File: config.mk
export PLATFORM = ihp-sg13g2
export DESIGN_NAME = cla_pipe_adder
export DESIGN_NICKNAME = d
export VERILOG_FILES = /design/src/rtl/cla_pkg.sv /design/src/rtl/cla_group.sv /design/src/rtl/cla_pipe_adder.sv
export SDC_FILE = /design/constraint.sdc
export NUM_CORES = 1
export LEC_CHECK = 0
export BUFFER_PORTS_ARGS = -buffer_cell sg13g2_buf_2
export CAP_MARGIN = 20
export CORE_MARGIN = 24
export CORE_UTILIZATION = 45
export DETAILED_ROUTE_END_ITERATION = 10
export PLACE_DENSITY = 0.7
export SETUP_SLACK_MARGIN = 0.2
export SLEW_MARGIN = 20
export SYNTH_ARGS = -nofsm -noshare
export SYNTH_HDL_FRONTEND = slang
export SYNTH_SLANG_ARGS = --single-unit
File: constraint.sdc
create_clock -name clk -period 1.45 [get_ports clk]
set_clock_uncertainty 0.15 [all_clocks]
set_input_delay 0.145 -clock clk [delete_from_list [all_inputs] [get_ports clk]]
set_output_delay 0.145 -clock clk [all_outputs]
set_load 0.05 [all_outputs]
File: src/rtl/cla_pkg.sv
// Shared types and generate/propagate helpers for the pipelined carry-lookahead adder.
// Stage payload fields are sized to CLA_MAX_WIDTH; narrower instances leave the upper bits at zero.
package cla_pkg;

   localparam int CLA_WIDTH     = 16;
   localparam int CLA_GROUP     = 4;
   localparam int CLA_MAX_WIDTH = 64;

   typedef struct packed {
      logic g;
      logic p;
   } gp_t;

   // One pipeline stage: resolved sum bits, pending operands, carry out of the last slice,
   // and the carry into the MSB of the last slice resolved so far.
   typedef struct packed {
      logic [CLA_MAX_WIDTH-1:0] s;
      logic [CLA_MAX_WIDTH-1:0] a;
      logic [CLA_MAX_WIDTH-1:0] b;
      logic                     c;
      logic                     c_msb;
   } stage_t;

   function automatic gp_t bit_gp(input logic a, input logic b);
      gp_t r;
      r.g = a & b;
      r.p = a ^ b;
      return r;
   endfunction

   // Group generate/propagate for a higher span sitting on top of a lower span.
   function automatic gp_t gp_combine(input gp_t hi, input gp_t lo);
      gp_t r;
      r.g = hi.g | (hi.p & lo.g);
      r.p = hi.p & lo.p;
      return r;
   endfunction

endpackage

File: src/rtl/cla_group.sv
// GROUP-bit combinational carry-lookahead slice; also exposes the carry into its MSB
// so the top level can form signed overflow.
module cla_group
   import cla_pkg::*;
#(
   parameter int GROUP = CLA_GROUP
) (
   input  logic [GROUP-1:0] a,
   input  logic [GROUP-1:0] b,
   input  logic             ci,
   output logic [GROUP-1:0] s,
   output logic             co,
   output logic             c_msb
);

   gp_t            bgp [GROUP];
   gp_t            pre [GROUP];
   logic [GROUP:0] c;

   always_comb begin
      // NOTE: combinational blocks use blocking assignments so each prefix term sees the one just computed.
      for (int i = 0; i < GROUP; i++) bgp[i] = bit_gp(a[i], b[i]);
      pre[0] = bgp[0];
      for (int i = 1; i < GROUP; i++) pre[i] = gp_combine(bgp[i], pre[i-1]);
      c[0] = ci;
      for (int i = 0; i < GROUP; i++) c[i+1] = pre[i].g | (pre[i].p & ci);
      for (int i = 0; i < GROUP; i++) s[i] = bgp[i].p ^ c[i];
   end

   assign co    = c[GROUP];
   assign c_msb = c[GROUP-1];

endmodule

File: src/rtl/cla_pipe_adder.sv
// Pipelined carry-lookahead adder/subtractor: one GROUP-bit slice resolved per stage,
// carry registered between stages, valid/ready handshake with full backpressure.
module cla_pipe_adder
   import cla_pkg::*;
#(
   parameter int WIDTH = CLA_WIDTH,
   parameter int GROUP = CLA_GROUP
) (
   input  logic             clk,
   input  logic             rst,
   input  logic             in_valid,
   output logic             in_ready,
   input  logic [WIDTH-1:0] a,
   input  logic [WIDTH-1:0] b,
   input  logic             cin,
   input  logic             sub,
   output logic             out_valid,
   input  logic             out_ready,
   output logic [WIDTH-1:0] sum,
   output logic             cout,
   output logic             ovf
);

   localparam int STAGES = WIDTH / GROUP;

   if (GROUP < 1 || WIDTH < GROUP || (WIDTH % GROUP) != 0 || WIDTH > CLA_MAX_WIDTH) begin : g_bad_params
      $error("cla_pipe_adder: WIDTH must be a multiple of GROUP, at least GROUP, at most CLA_MAX_WIDTH");
   end

   stage_t              in_stage;
   stage_t              pipe [STAGES];
   stage_t              nxt  [STAGES];
   logic [STAGES-1:0]   vld;
   logic [STAGES-1:0]   vin;
   logic [STAGES-1:0]   rdy;

   always_comb begin
      // NOTE: every field gets a default first so no bit is left holding state (no latch).
      in_stage              = '0;
      in_stage.a[WIDTH-1:0] = a;
      in_stage.b[WIDTH-1:0] = sub ? ~b : b;
      in_stage.c            = sub | cin;
   end

   for (genvar k = 0; k < STAGES; k++) begin : g_stage
      stage_t           src;
      stage_t           n;
      logic [GROUP-1:0] slice_s;
      logic             slice_co;
      logic             slice_c_msb;

      if (k == 0) begin : g_first
         assign src    = in_stage;
         assign vin[k] = in_valid;
      end else begin : g_rest
         assign src    = pipe[k-1];
         assign vin[k] = vld[k-1];
      end

      cla_group #(.GROUP(GROUP)) u_cla (
         .a     (src.a[k*GROUP +: GROUP]),
         .b     (src.b[k*GROUP +: GROUP]),
         .ci    (src.c),
         .s     (slice_s),
         .co    (slice_co),
         .c_msb (slice_c_msb)
      );

      always_comb begin
         n                        = src;
         n.s[k*GROUP +: GROUP]    = slice_s;
         n.c                      = slice_co;
         n.c_msb                  = slice_c_msb;
      end

      assign nxt[k] = n;

      // A stage can take a beat unless it and every stage ahead of it are full and stalled.
      assign rdy[k] = out_ready | ~(&vld[STAGES-1:k]);
   end

   always_ff @(posedge clk) begin
      if (rst) begin
         vld <= '0;
         // NOTE: payload registers are reset too, so flags and sum read as zero, never X, after reset.
         for (int k = 0; k < STAGES; k++) pipe[k] <= '0;
      end else begin
         for (int k = 0; k < STAGES; k++) begin
            if (rdy[k]) begin
               vld[k] <= vin[k];
               if (vin[k]) pipe[k] <= nxt[k];
            end
         end
      end
   end

   assign in_ready  = rdy[0];
   assign out_valid = vld[STAGES-1];
   assign sum       = pipe[STAGES-1].s[WIDTH-1:0];
   assign cout      = pipe[STAGES-1].c;
   assign ovf       = pipe[STAGES-1].c ^ pipe[STAGES-1].c_msb;

endmodule
[Word-level counts from Yosys, hierarchy flattened]
Memory sizes are Yosys's and may differ from the RTL's.
Cells that the tools add are included.
Storage, ports and cells
  bits in registers: 4
  memory bits (writable): 776
  bits of input ports: 38
  output and inout port bits: 20
  word-level logic and storage cells: 162
  memories: 1
Cells by class
  muxes and demuxes: 23
  bitwise logic cells: 131
  reduce and logical (&&, ||, !) cells: 3
Memory list
  pipe: words 4, bits a word 194, read ports 4, clocked after memory_dff 0, write ports 4, RTL line cla_pipe_adder.sv:31  | stage_t pipe [STAGES];
Operators by type and width (count)
  2-to-1 mux 194 bit: 4
  bitwise AND 1 bit: 56
  bitwise OR 1 bit: 37
  bitwise XOR 1 bit: 33
  2-to-1 mux 1 bit: 18
  2-to-1 mux 16 bit: 1
  NOT 16 bit: 1
  NOT 1 bit: 4
  AND reduction 4 bit: 1
  AND reduction 3 bit: 1
  AND reduction 2 bit: 1

[Logic depth before layout (Yosys ltp)]
Gate-level depths: netlist (run 1).
  depth in word-level cells: 11
  mapped depth: 8
  depth with buffers taken out: 6

[Modules after synthesis]
Synthesis (run 1) repeated with hierarchy kept, for this count alone.
Second synthesis, totals
  cells, all modules: 537
  area, all modules: 8858.9 um^2
By module, submodules not included
  cla_pipe_adder: instances 1, cells each 445, area an instance 7821.1 um^2, sequential area each 4751.9 um^2
  cla_group: instances 4, cells each 23, area an instance 259.5 um^2, sequential area each 0.0 um^2

[Least setup slack after synthesis (run 1)]
No wires, ideal clock.
  path kind: register to register
  start: reg vld[3]
  end: mem pipe[0][7] (netlist name)
  library setup time: 0.128 ns
  data arrival time: 1.138 ns
  data required time: 1.172 ns
  slack: 0.034 ns
  cell stages (with the launch flop): 9
  path buffers: 3
  clock period less this slack: 1.416 ns
  cells stage by stage: dfrbpq_1 nand3b_1 or3_1 buf_4 a21oi_2 buf_8 buf_8 nand2_1 o21ai_1
RTL lines
  from (decl): RTL line cla_pipe_adder.sv:33  | logic [STAGES-1:0] vld;
  from (signal, indexed assignment): RTL line cla_pipe_adder.sv:90  | vld[k] <= vin[k];
  to (decl): RTL line cla_pipe_adder.sv:31

==> results.json, run 1 <==
{
  "leakage_nw": 511,
  "worst_pin_slew_ps": 231,
  "max_freq_ghz": 0.746,
  "drv_fanout": 1,
  "pre_cts_ws_ps": 79.9,
  "cp_top_family": "simple AND/OR/NAND/NOR gates",
  "fin_crit_sh": 0.924,
  "vias": 3566,
  "row_count": 35,
  "critical_path_class": "reg2reg",
  "min_period_ps": 1340,
  "start_kind": "register",
  "dr.pass1.iters": 4,
  "max-cap-violations": 0,
  "synth_cells": 471,
  "hold_path_class": "in2reg",
  "final_layout_size_suffix_gt1_frac": 0.179,
  "relSlewSlack": 0.908,
  "setup_ws_ps": 110,
  "synth_seq_cells": 97,
  "cts-buffers-inserted": 17,
  "path_cells": "nand3b_1, or3_2, buf_4, a21oi_2, buf_2, a22oi_1, inv_1",
  "routed_wl_um": 13900,
  "powerDensity_mw_per_mm2": 521,
  "grt_setup_unrepaired": "true",
  "cts-root-buf": "buf_4",
  "wl_per_cell_um": 19.6,
  "io_pins": 58,
  "placed_cells": 620,
  "ys_warn_count": 1,
  "design_area_sq_mm": 0.0110,
  "htree_levels": 4,
  "dpl.hpwl_um": 10200,
  "taps": 0,
  "clock-sinks": 97,
  "place_congestion": 0.502,
  "status": "finished, violations left",
  "nets": 735,
  "synth.cell_area_sq_mm": 0.00823,
  "finalSetupTns_ps": 0,
  "max_stage_delay_ps": 220,
  "layout_commonest_cell": "tiehi",
  "clock_latency_ps": 340,
  "drtIter0Drc": 137,
  "ys.flop_type": "dfrbpq_1",
  "antenna_cells": 0,
  "hold_ws_ps": 20.4,
  "detail-route-antenna-nets": 0,
  "required_ps": 1520,
  "synth-seq-area-share": 0.578,
  "gr-total-overflow": 0,
  "path_clk_slew_ps": 40,
  "final_cells": 710,
  "crit_fanout": 6,
  "yosys-top-cells-area": "dfrbpq_1, a22oi_1, xnor2_1",
  "placed_area_sq_mm": 0.00932,
  "drc": 0,
  "grt_start_max_net_pins": 17,
  "syn_area_per_cell_sq_um": 17.5,
  "synth_top_area_frac": 0.578,
  "cp_slowest_cell": "or3_2",
  "reg2reg_slack_ps": 110,
  "grt_pass1_wl_um": 22000,
  "drv_slew": 0,
  "finalSetupViolCount": 0,
  "power_mw": 5.71,
  "grt_pass1_vias": 3675,
  "violations": "max-fanout violations",
  "final_util": 0.614,
  "arrival_ps": 1410,
  "die_w_um": 183,
  "vdd_drop_max_uv": 19400,
  "cp-end-kind": "register",
  "hold_viol": 0,
  "cts_tree": "done",
  "via_per_inst": 5.02,
  "die_y_um": 183,
  "yosysUniqueCellTypes": 27,
  "initial_core_util": 0.461,
  "core-area_sq_mm": 0.0178,
  "final_cell_mix": "tiehi, inv_1, dfrbpq_1, a22oi_1, buf_2",
  "worst-path-buf-inv": 3,
  "area_delta_synth_final_pct": 33.2,
  "track_usage": 0.0566,
  "fp.dieArea_sq_mm": 0.0336,
  "antenna_found_initial": 0,
  "portBuffers": 57,
  "cts_buffer_depth": 2,
  "synth_top_area_cell": "dfrbpq_1"
}
## final timing paths
kind                      from            to  depth (start not counted)
setup reg to reg        vld[2]   pipe[0][79]                          7
hold / removal            b[0]  pipe[0][130]                          4
setup / recovery        vld[2]   pipe[0][79]                          7
hold reg to reg   pipe[0][133]  pipe[0][133]                          2
## metal layers
layer | vias up | part of all wire | wire length (um) | track usage
Metal5 | - | 0 | 0 | 0
Metal4 | 0 | 0.011 | 148 | 0
Metal3 | 37 | 0.44 | 6190 | 0.0946
Metal2 | 1528 | 0.54 | 7580 | 0.136
Metal1 | 2001 | - | - | -
## flip-flops by register name, summed over array words and instances, names as in the netlist
name / count
pipe: 93
vld: 4
## cell usage after synthesis (2+ instances only)
library cell	number
dfrbpq_1	97
nor2_2	2
nand3_1	6
buf_1	25
or2_1	3
xor2_1	7
nand2b_1	3
xnor2_1	38
nor2_1	19
nor3_1	2
inv_1	80
nor2b_1	4
buf_2	4
o21ai_1	32
a21oi_2	2
buf_4	3
a21oi_1	21
or3_1	2
buf_8	5
nand2_1	31
a22oi_1	76
and2_1	3
nand3b_1	2
## final cells by class
class	count	area, sq um
Fill cell	879	6890
Clock inverter	15	81.6
Tie cell	97	704
Clock buffer	17	392
Inverter	80	435
Multi-Input combinational cell	256	2700
Sequential cell	97	4760
Timing Repair Buffer	148	1890
## worst reg2reg max path: cells and delay by family, from the launching register on
family | cells | stage delay [ps]
flip-flops | 1 | 190
AO/OA/AOI/OAI | 2 | 230
AND/OR/NAND/NOR | 2 | 360
buffers and inverters | 3 | 290
## repair_timing
item	CTS	global route
hold buffers	39	0
setup buffers	7	14
setup endpoints to repair	72	79
gates resized for setup	22	39
pin swaps	2	31
endpoints found under the hold margin	37	0
## logic make-up (layout without fill, tap and decap cells)
group	after synthesis	count (layout)	synth area share
buffers and inverters	117	260	0.0991
AO/OA/AOI/OAI	132	132	0.164
AND/OR/NAND/NOR	79	79	0.0790
flip-flops	97	97	0.578
other	1	97	0.000883
XOR/XNOR	45	45	0.0794
## power breakdown
| part | internal, mW | switching, mW | total [mW] |
|---|---|---|---|
| clock network | 0.864 | 0.661 | 1.53 |
| logic | 0.227 | 0.191 | 0.419 |
| registers | 3.72 | 0.0424 | 3.76 |
Power figures use the tool's default switching activity.
==> inputs of run 2 (changes only) <==
PLACE_DENSITY = 0.68   (was 0.7)
==> results.json, run 2 (synthesized netlist as in run 1, its figures left out) <==
{
  "status": "finished, violations left",
  "violations": "max-fanout violations",
  "path_clk_slew_ps": 40,
  "grt_pass1_vias": 3752,
  "drc": 0,
  "layout_commonest_cell": "tiehi",
  "track_usage": 0.0584,
  "initial_core_util": 0.461,
  "rr_startpoint": "vld[1]",
  "row_count": 35,
  "required_ps": 1510,
  "clkPwrFrac": 0.267,
  "cp_top_family": "buffers and inverters",
  "design_area_sq_mm": 0.0112,
  "finalSetupTns_ps": 0,
  "internal_power_mw": 4.83,
  "p_seq_frac": 0.655,
  "place_congestion": 0.499,
  "path_cells": "inv_1, or3_1, buf_2, buf_1, nand2_2, nor2_2, buf_4, nand3_1, o21ai_1",
  "hold_start": "a[1]",
  "cts-root-buf": "buf_4",
  "worst-path-buf-inv": 4,
  "final_util": 0.626,
  "final_layout_size_suffix_gt1_frac": 0.201,
  "final_cell_mix": "tiehi, inv_1, dfrbpq_1, a22oi_1, buf_2",
  "vias": 3563,
  "critical_path_class": "reg2reg",
  "fp.dieArea_sq_mm": 0.0336,
  "start_kind": "register",
  "io_pins": 58,
  "drtIter0Drc": 117,
  "hold_viol": 0,
  "grt_start_max_net_pins": 17,
  "drv_fanout": 1,
  "arrival_ps": 1400,
  "crit_fanout": 7,
  "fillCellCount": 904,
  "min_period_ps": 1340,
  "cp-end-kind": "register",
  "dpl.hpwl_um": 10300,
  "worst_pin_slew_ps": 224,
  "taps": 0,
  "top_register": "pipe",
  "combPwrFrac": 0.077,
  "area_delta_synth_final_pct": 35.7,
  "grt_setup_unrepaired": "true",
  "cp_slowest_cell": "dfrbpq_1",
  "portBuffers": 57,
  "leakage_nw": 497,
  "relSlewSlack": 0.911,
  "largest_reg_flops": 93,
  "max-cap-violations": 0,
  "antenna_cells": 0,
  "vdd_drop_max_uv": 11700,
  "core-area_sq_mm": 0.0178,
  "cts_buffer_depth": 2,
  "powerDensity_mw_per_mm2": 514,
  "p_sw_uw": 913,
  "gr-total-overflow": 0,
  "fin_crit_sh": 0.926,
  "clock-sinks": 97,
  "max_freq_ghz": 0.744,
  "hold_ws_ps": 44.6,
  "die_w_um": 183,
  "finalSetupViolCount": 0,
  "grt_pass1_wl_um": 22600,
  "die_y_um": 183,
  "antenna_found_initial": 0,
  "placed_area_sq_mm": 0.00941,
  "hold_path_class": "in2reg",
  "dr.pass1.iters": 4,
  "crit_start": "vld[1]",
  "htree_levels": 4,
  "max_stage_delay_ps": 200,
  "cts_tree": "done",
  "top_regs": "pipe x93, vld x4",
  "nets": 740,
  "power_mw": 5.74,
  "cts-buffers-inserted": 17,
  "drv_slew": 0,
  "wl_per_cell_um": 19.9,
  "clock_latency_ps": 340,
  "detail-route-antenna-nets": 0,
  "power.share.switching": 0.159,
  "routed_wl_um": 14200,
  "via_per_inst": 4.98
}
-- run 2: repair_timing --
action	CTS	global route
gates resized for setup	24	57
setup buffers	12	8
hold buffers	37	0
pin swaps	14	26
endpoints found under the hold margin	42	0
endpoints found under the setup margin	56	76
-- run 2: worst paths after layout --
path	slack, ps	to	cells past startpoint
setup reg to reg	110	pipe[0][1]	9
hold reg to reg	130	pipe[0][11]	2
hold / removal	40	pipe[0][131]	5
setup / recovery	110	pipe[0][1]	9
-- run 2: through the flow --
step | cells | setup slack, ps
global route | 715 | 9.82
global placement | 625 | 92.3
detailed placement | 626 | 5.97
floorplan | 567 | 136
CTS | 707 | 106
finish | 715 | 107
-- run 2: area by class of cell --
cell class | instances | area [sq um] | share of cell area
clock buffer | 17 | 392 | 0.0351
clock inverter | 15 | 81.6 | 0.00731
inverter | 80 | 435 | 0.0390
multi-input combinational | 256 | 2750 | 0.246
sequential | 97 | 4760 | 0.426
tie | 97 | 704 | 0.0631
timing repair buffer | 153 | 2040 | 0.183
-- run 2: worst reg2reg max path, stage by stage (launching register included) --
cell	delay, ps
dfrbpq_1	200
inv_1	60
or3_1	110
buf_2	100
buf_1	100
nand2_2	70
nor2_2	110
buf_4	150
nand3_1	80
o21ai_1	80
-- run 2: per-layer routing --
metal	GRT usage	wire [um]	vias to the layer above
Metal1	-	-	2006
Metal2	0.147	7900	1502
Metal3	0.0923	5990	52
Metal4	0	288	3
Metal5	0	44	-
-- run 2: power groups by stage --
| stage | sequential, mW | combinational (mW) | clock (mW) |
|---|---|---|---|
| 2_1_floorplan | 3.79 | 0.212 | 0 |
| 3_3_place_gp | 3.80 | 0.283 | 0 |
| 3_5_place_dp | 3.80 | 0.290 | 0 |
| 4_1_cts | 3.76 | 0.383 | 1.58 |
| 5_1_grt | 3.77 | 0.489 | 1.69 |
| 6_report | 3.77 | 0.444 | 1.53 |
==> inputs of run 3 (changes only) <==
ABC_AREA = 1   (was unset)
BUFFER_PORTS_ARGS = unset   (was -buffer_cell sg13g2_buf_2)
DONT_BUFFER_PORTS = 1   (was unset)
PLACE_DENSITY = 0.64   (was 0.68)
==> results.json, run 3 <==
{
  "status": "finished, violations left",
  "violations": "max-fanout violations",
  "top_regs": "pipe x93, vld x4",
  "grt_setup_unrepaired": "true",
  "cts_buffer_depth": 2,
  "place_congestion": 0.490,
  "yosysUniqueCellTypes": 26,
  "gr-total-overflow": 0,
  "leakage_nw": 512,
  "synth.cell_area_sq_mm": 0.00849,
  "yosys-top-cells-area": "dfrbpq_1, o21ai_1, nand2_1",
  "cts-root-buf": "buf_4",
  "syn_area_per_cell_sq_um": 16.2,
  "crit_fanout": 3,
  "antenna_found_initial": 0,
  "clock-sinks": 97,
  "cts-buffers-inserted": 17,
  "grt_pass1_vias": 3656,
  "crit_start": "vld[3]",
  "max_freq_ghz": 0.781,
  "synth_top_area_frac": 0.559,
  "drv_fanout": 1,
  "die_w_um": 185,
  "portBuffers": 0,
  "final_cell_mix": "nand2_1, tiehi, o21ai_1, dfrbpq_1, inv_1",
  "fp.dieArea_sq_mm": 0.0344,
  "grt_start_max_net_pins": 18,
  "start_kind": "register",
  "final_layout_size_suffix_gt1_frac": 0.124,
  "area_delta_synth_final_pct": 28.4,
  "hold_viol": 0,
  "yosys.cell_count.top_type": "nand2_1",
  "routed_wl_um": 13700,
  "finalSetupTns_ps": 0,
  "hold_path_class": "in2reg",
  "row_count": 35,
  "clock_latency_ps": 340,
  "antenna_cells": 0,
  "wl_per_cell_um": 18.6,
  "path_cells": "nand2b_2, buf_1, buf_1, buf_1, buf_1, buf_1, a21oi_1, dlygate4sd3_1",
  "cts_tree": "done",
  "largest_reg_flops": 93,
  "dpl.hpwl_um": 10200,
  "hold_ws_ps": 55.8,
  "cp_slowest_cell": "dlygate4sd3_1",
  "taps": 0,
  "dr.pass1.iters": 4,
  "relSlewSlack": 0.897,
  "track_usage": 0.0547,
  "io_pins": 58,
  "ys_warn_count": 1,
  "hold_start": "b[2]",
  "initial_core_util": 0.468,
  "drv_slew": 0,
  "arrival_ps": 1350,
  "layout_commonest_cell": "nand2_1",
  "nets": 758,
  "synth_common_cells": "nand2_1, dfrbpq_1, o21ai_1, inv_1, nand2_2",
  "placed_area_sq_mm": 0.00899,
  "finalSetupViolCount": 0,
  "synth_seq_cells": 97,
  "max-cap-violations": 0,
  "htree_levels": 4,
  "max_stage_delay_ps": 370,
  "crit_top_cell": "buf_1",
  "ys.flop_type": "dfrbpq_1",
  "required_ps": 1520,
  "setup_ws_ps": 170,
  "design_area_sq_mm": 0.0109,
  "drtIter0Drc": 137,
  "cp-end-kind": "register",
  "critical_path_class": "reg2reg",
  "min_period_ps": 1280,
  "grt_pass1_wl_um": 21500,
  "worst_pin_slew_ps": 258,
  "vdd_drop_max_uv": 8750,
  "top_register": "pipe",
  "drc": 0,
  "path_clk_slew_ps": 40,
  "detail-route-antenna-nets": 0,
  "rr_startpoint": "vld[3]",
  "pre_cts_ws_ps": 136,
  "die_y_um": 185,
  "synth-seq-area-share": 0.559,
  "synth_cells": 525,
  "synth_top_area_cell": "dfrbpq_1",
  "core-area_sq_mm": 0.0182,
  "via_per_inst": 4.68,
  "vias": 3428,
  "powerDensity_mw_per_mm2": 524,
  "fin_crit_sh": 0.883
}
run 3: cell types whose count changed after synthesis, moves of 5 or more:
cell,before,now
a22oi_1,76,0
xnor2_1,38,21
buf_1,25,19
nand2_2,0,27
o21ai_1,32,96
a21oi_1,21,6
nand2_1,31,115
nor2_1,19,14
xor2_1,7,12
run 3: timing repair:
item	CTS	global route
hold endpoints to repair	80	2
endpoints found under the setup margin	30	74
pin swaps	0	8
resized for setup	7	45
hold buffers	53	2
setup buffers	2	30
run 3: final cells by class:
cell class | count | area (sq um)
multi-input cells | 314 | 2900
tie cells | 97 | 704
clock buffers | 17 | 392
clock inverters | 15 | 81.6
inverters | 79 | 455
fillers | 980 | 7250
flip-flops and latches | 97 | 4760
repair buffers | 114 | 1620
run 3: report_power, final:
part	internal [mW]	switching [mW]
Sequential	3.72	0.0381
Combinational	0.234	0.190
Clock	0.864	0.670
run 3: worst paths after layout:
kind,end,slack (ps),cells past startpoint
worst max register to register,vld[3],170,8
worst min-delay path,pipe[0][132],60,5
worst min register to register,pipe[0][130],140,2
worst max-delay path,vld[3],170,8
run 3: per-stage QoR:
step / util / power, mW / cells
floorplan: - / 4.01 / 621
global placement: 0.495 / 4.03 / 613
detailed placement: 0.495 / 4.04 / 614
CTS: 0.571 / 5.71 / 701
global route: 0.601 / 5.92 / 733
finish: 0.601 / 5.72 / 733
run 3: metal layers:
metal	vias up	wire, um	global-route usage
Metal3	18	5670	0.0877
Metal5	-	0	0
Metal2	1423	7920	0.137
Metal4	0	69	0
Metal1	1987	-	-
run 3: cell families (layout without fill, tap and decap cells):
family	count (synthesis)	in the layout	share of synthesized area
buf+inv	113	225	0.102
flops	97	97	0.559
simple gates	176	176	0.168
compound gates	105	105	0.114
other cells	1	97	0.000855
xor+xnor	33	33	0.0564
run 3: worst max-delay path: cells and delay by family, from the launching register on:
kind | cells | cell delay [ps]
buffers and inverters | 6 | 710
DFF | 1 | 190
and+or+nand+nor | 1 | 60
AOI/OAI and AO/OA | 1 | 60
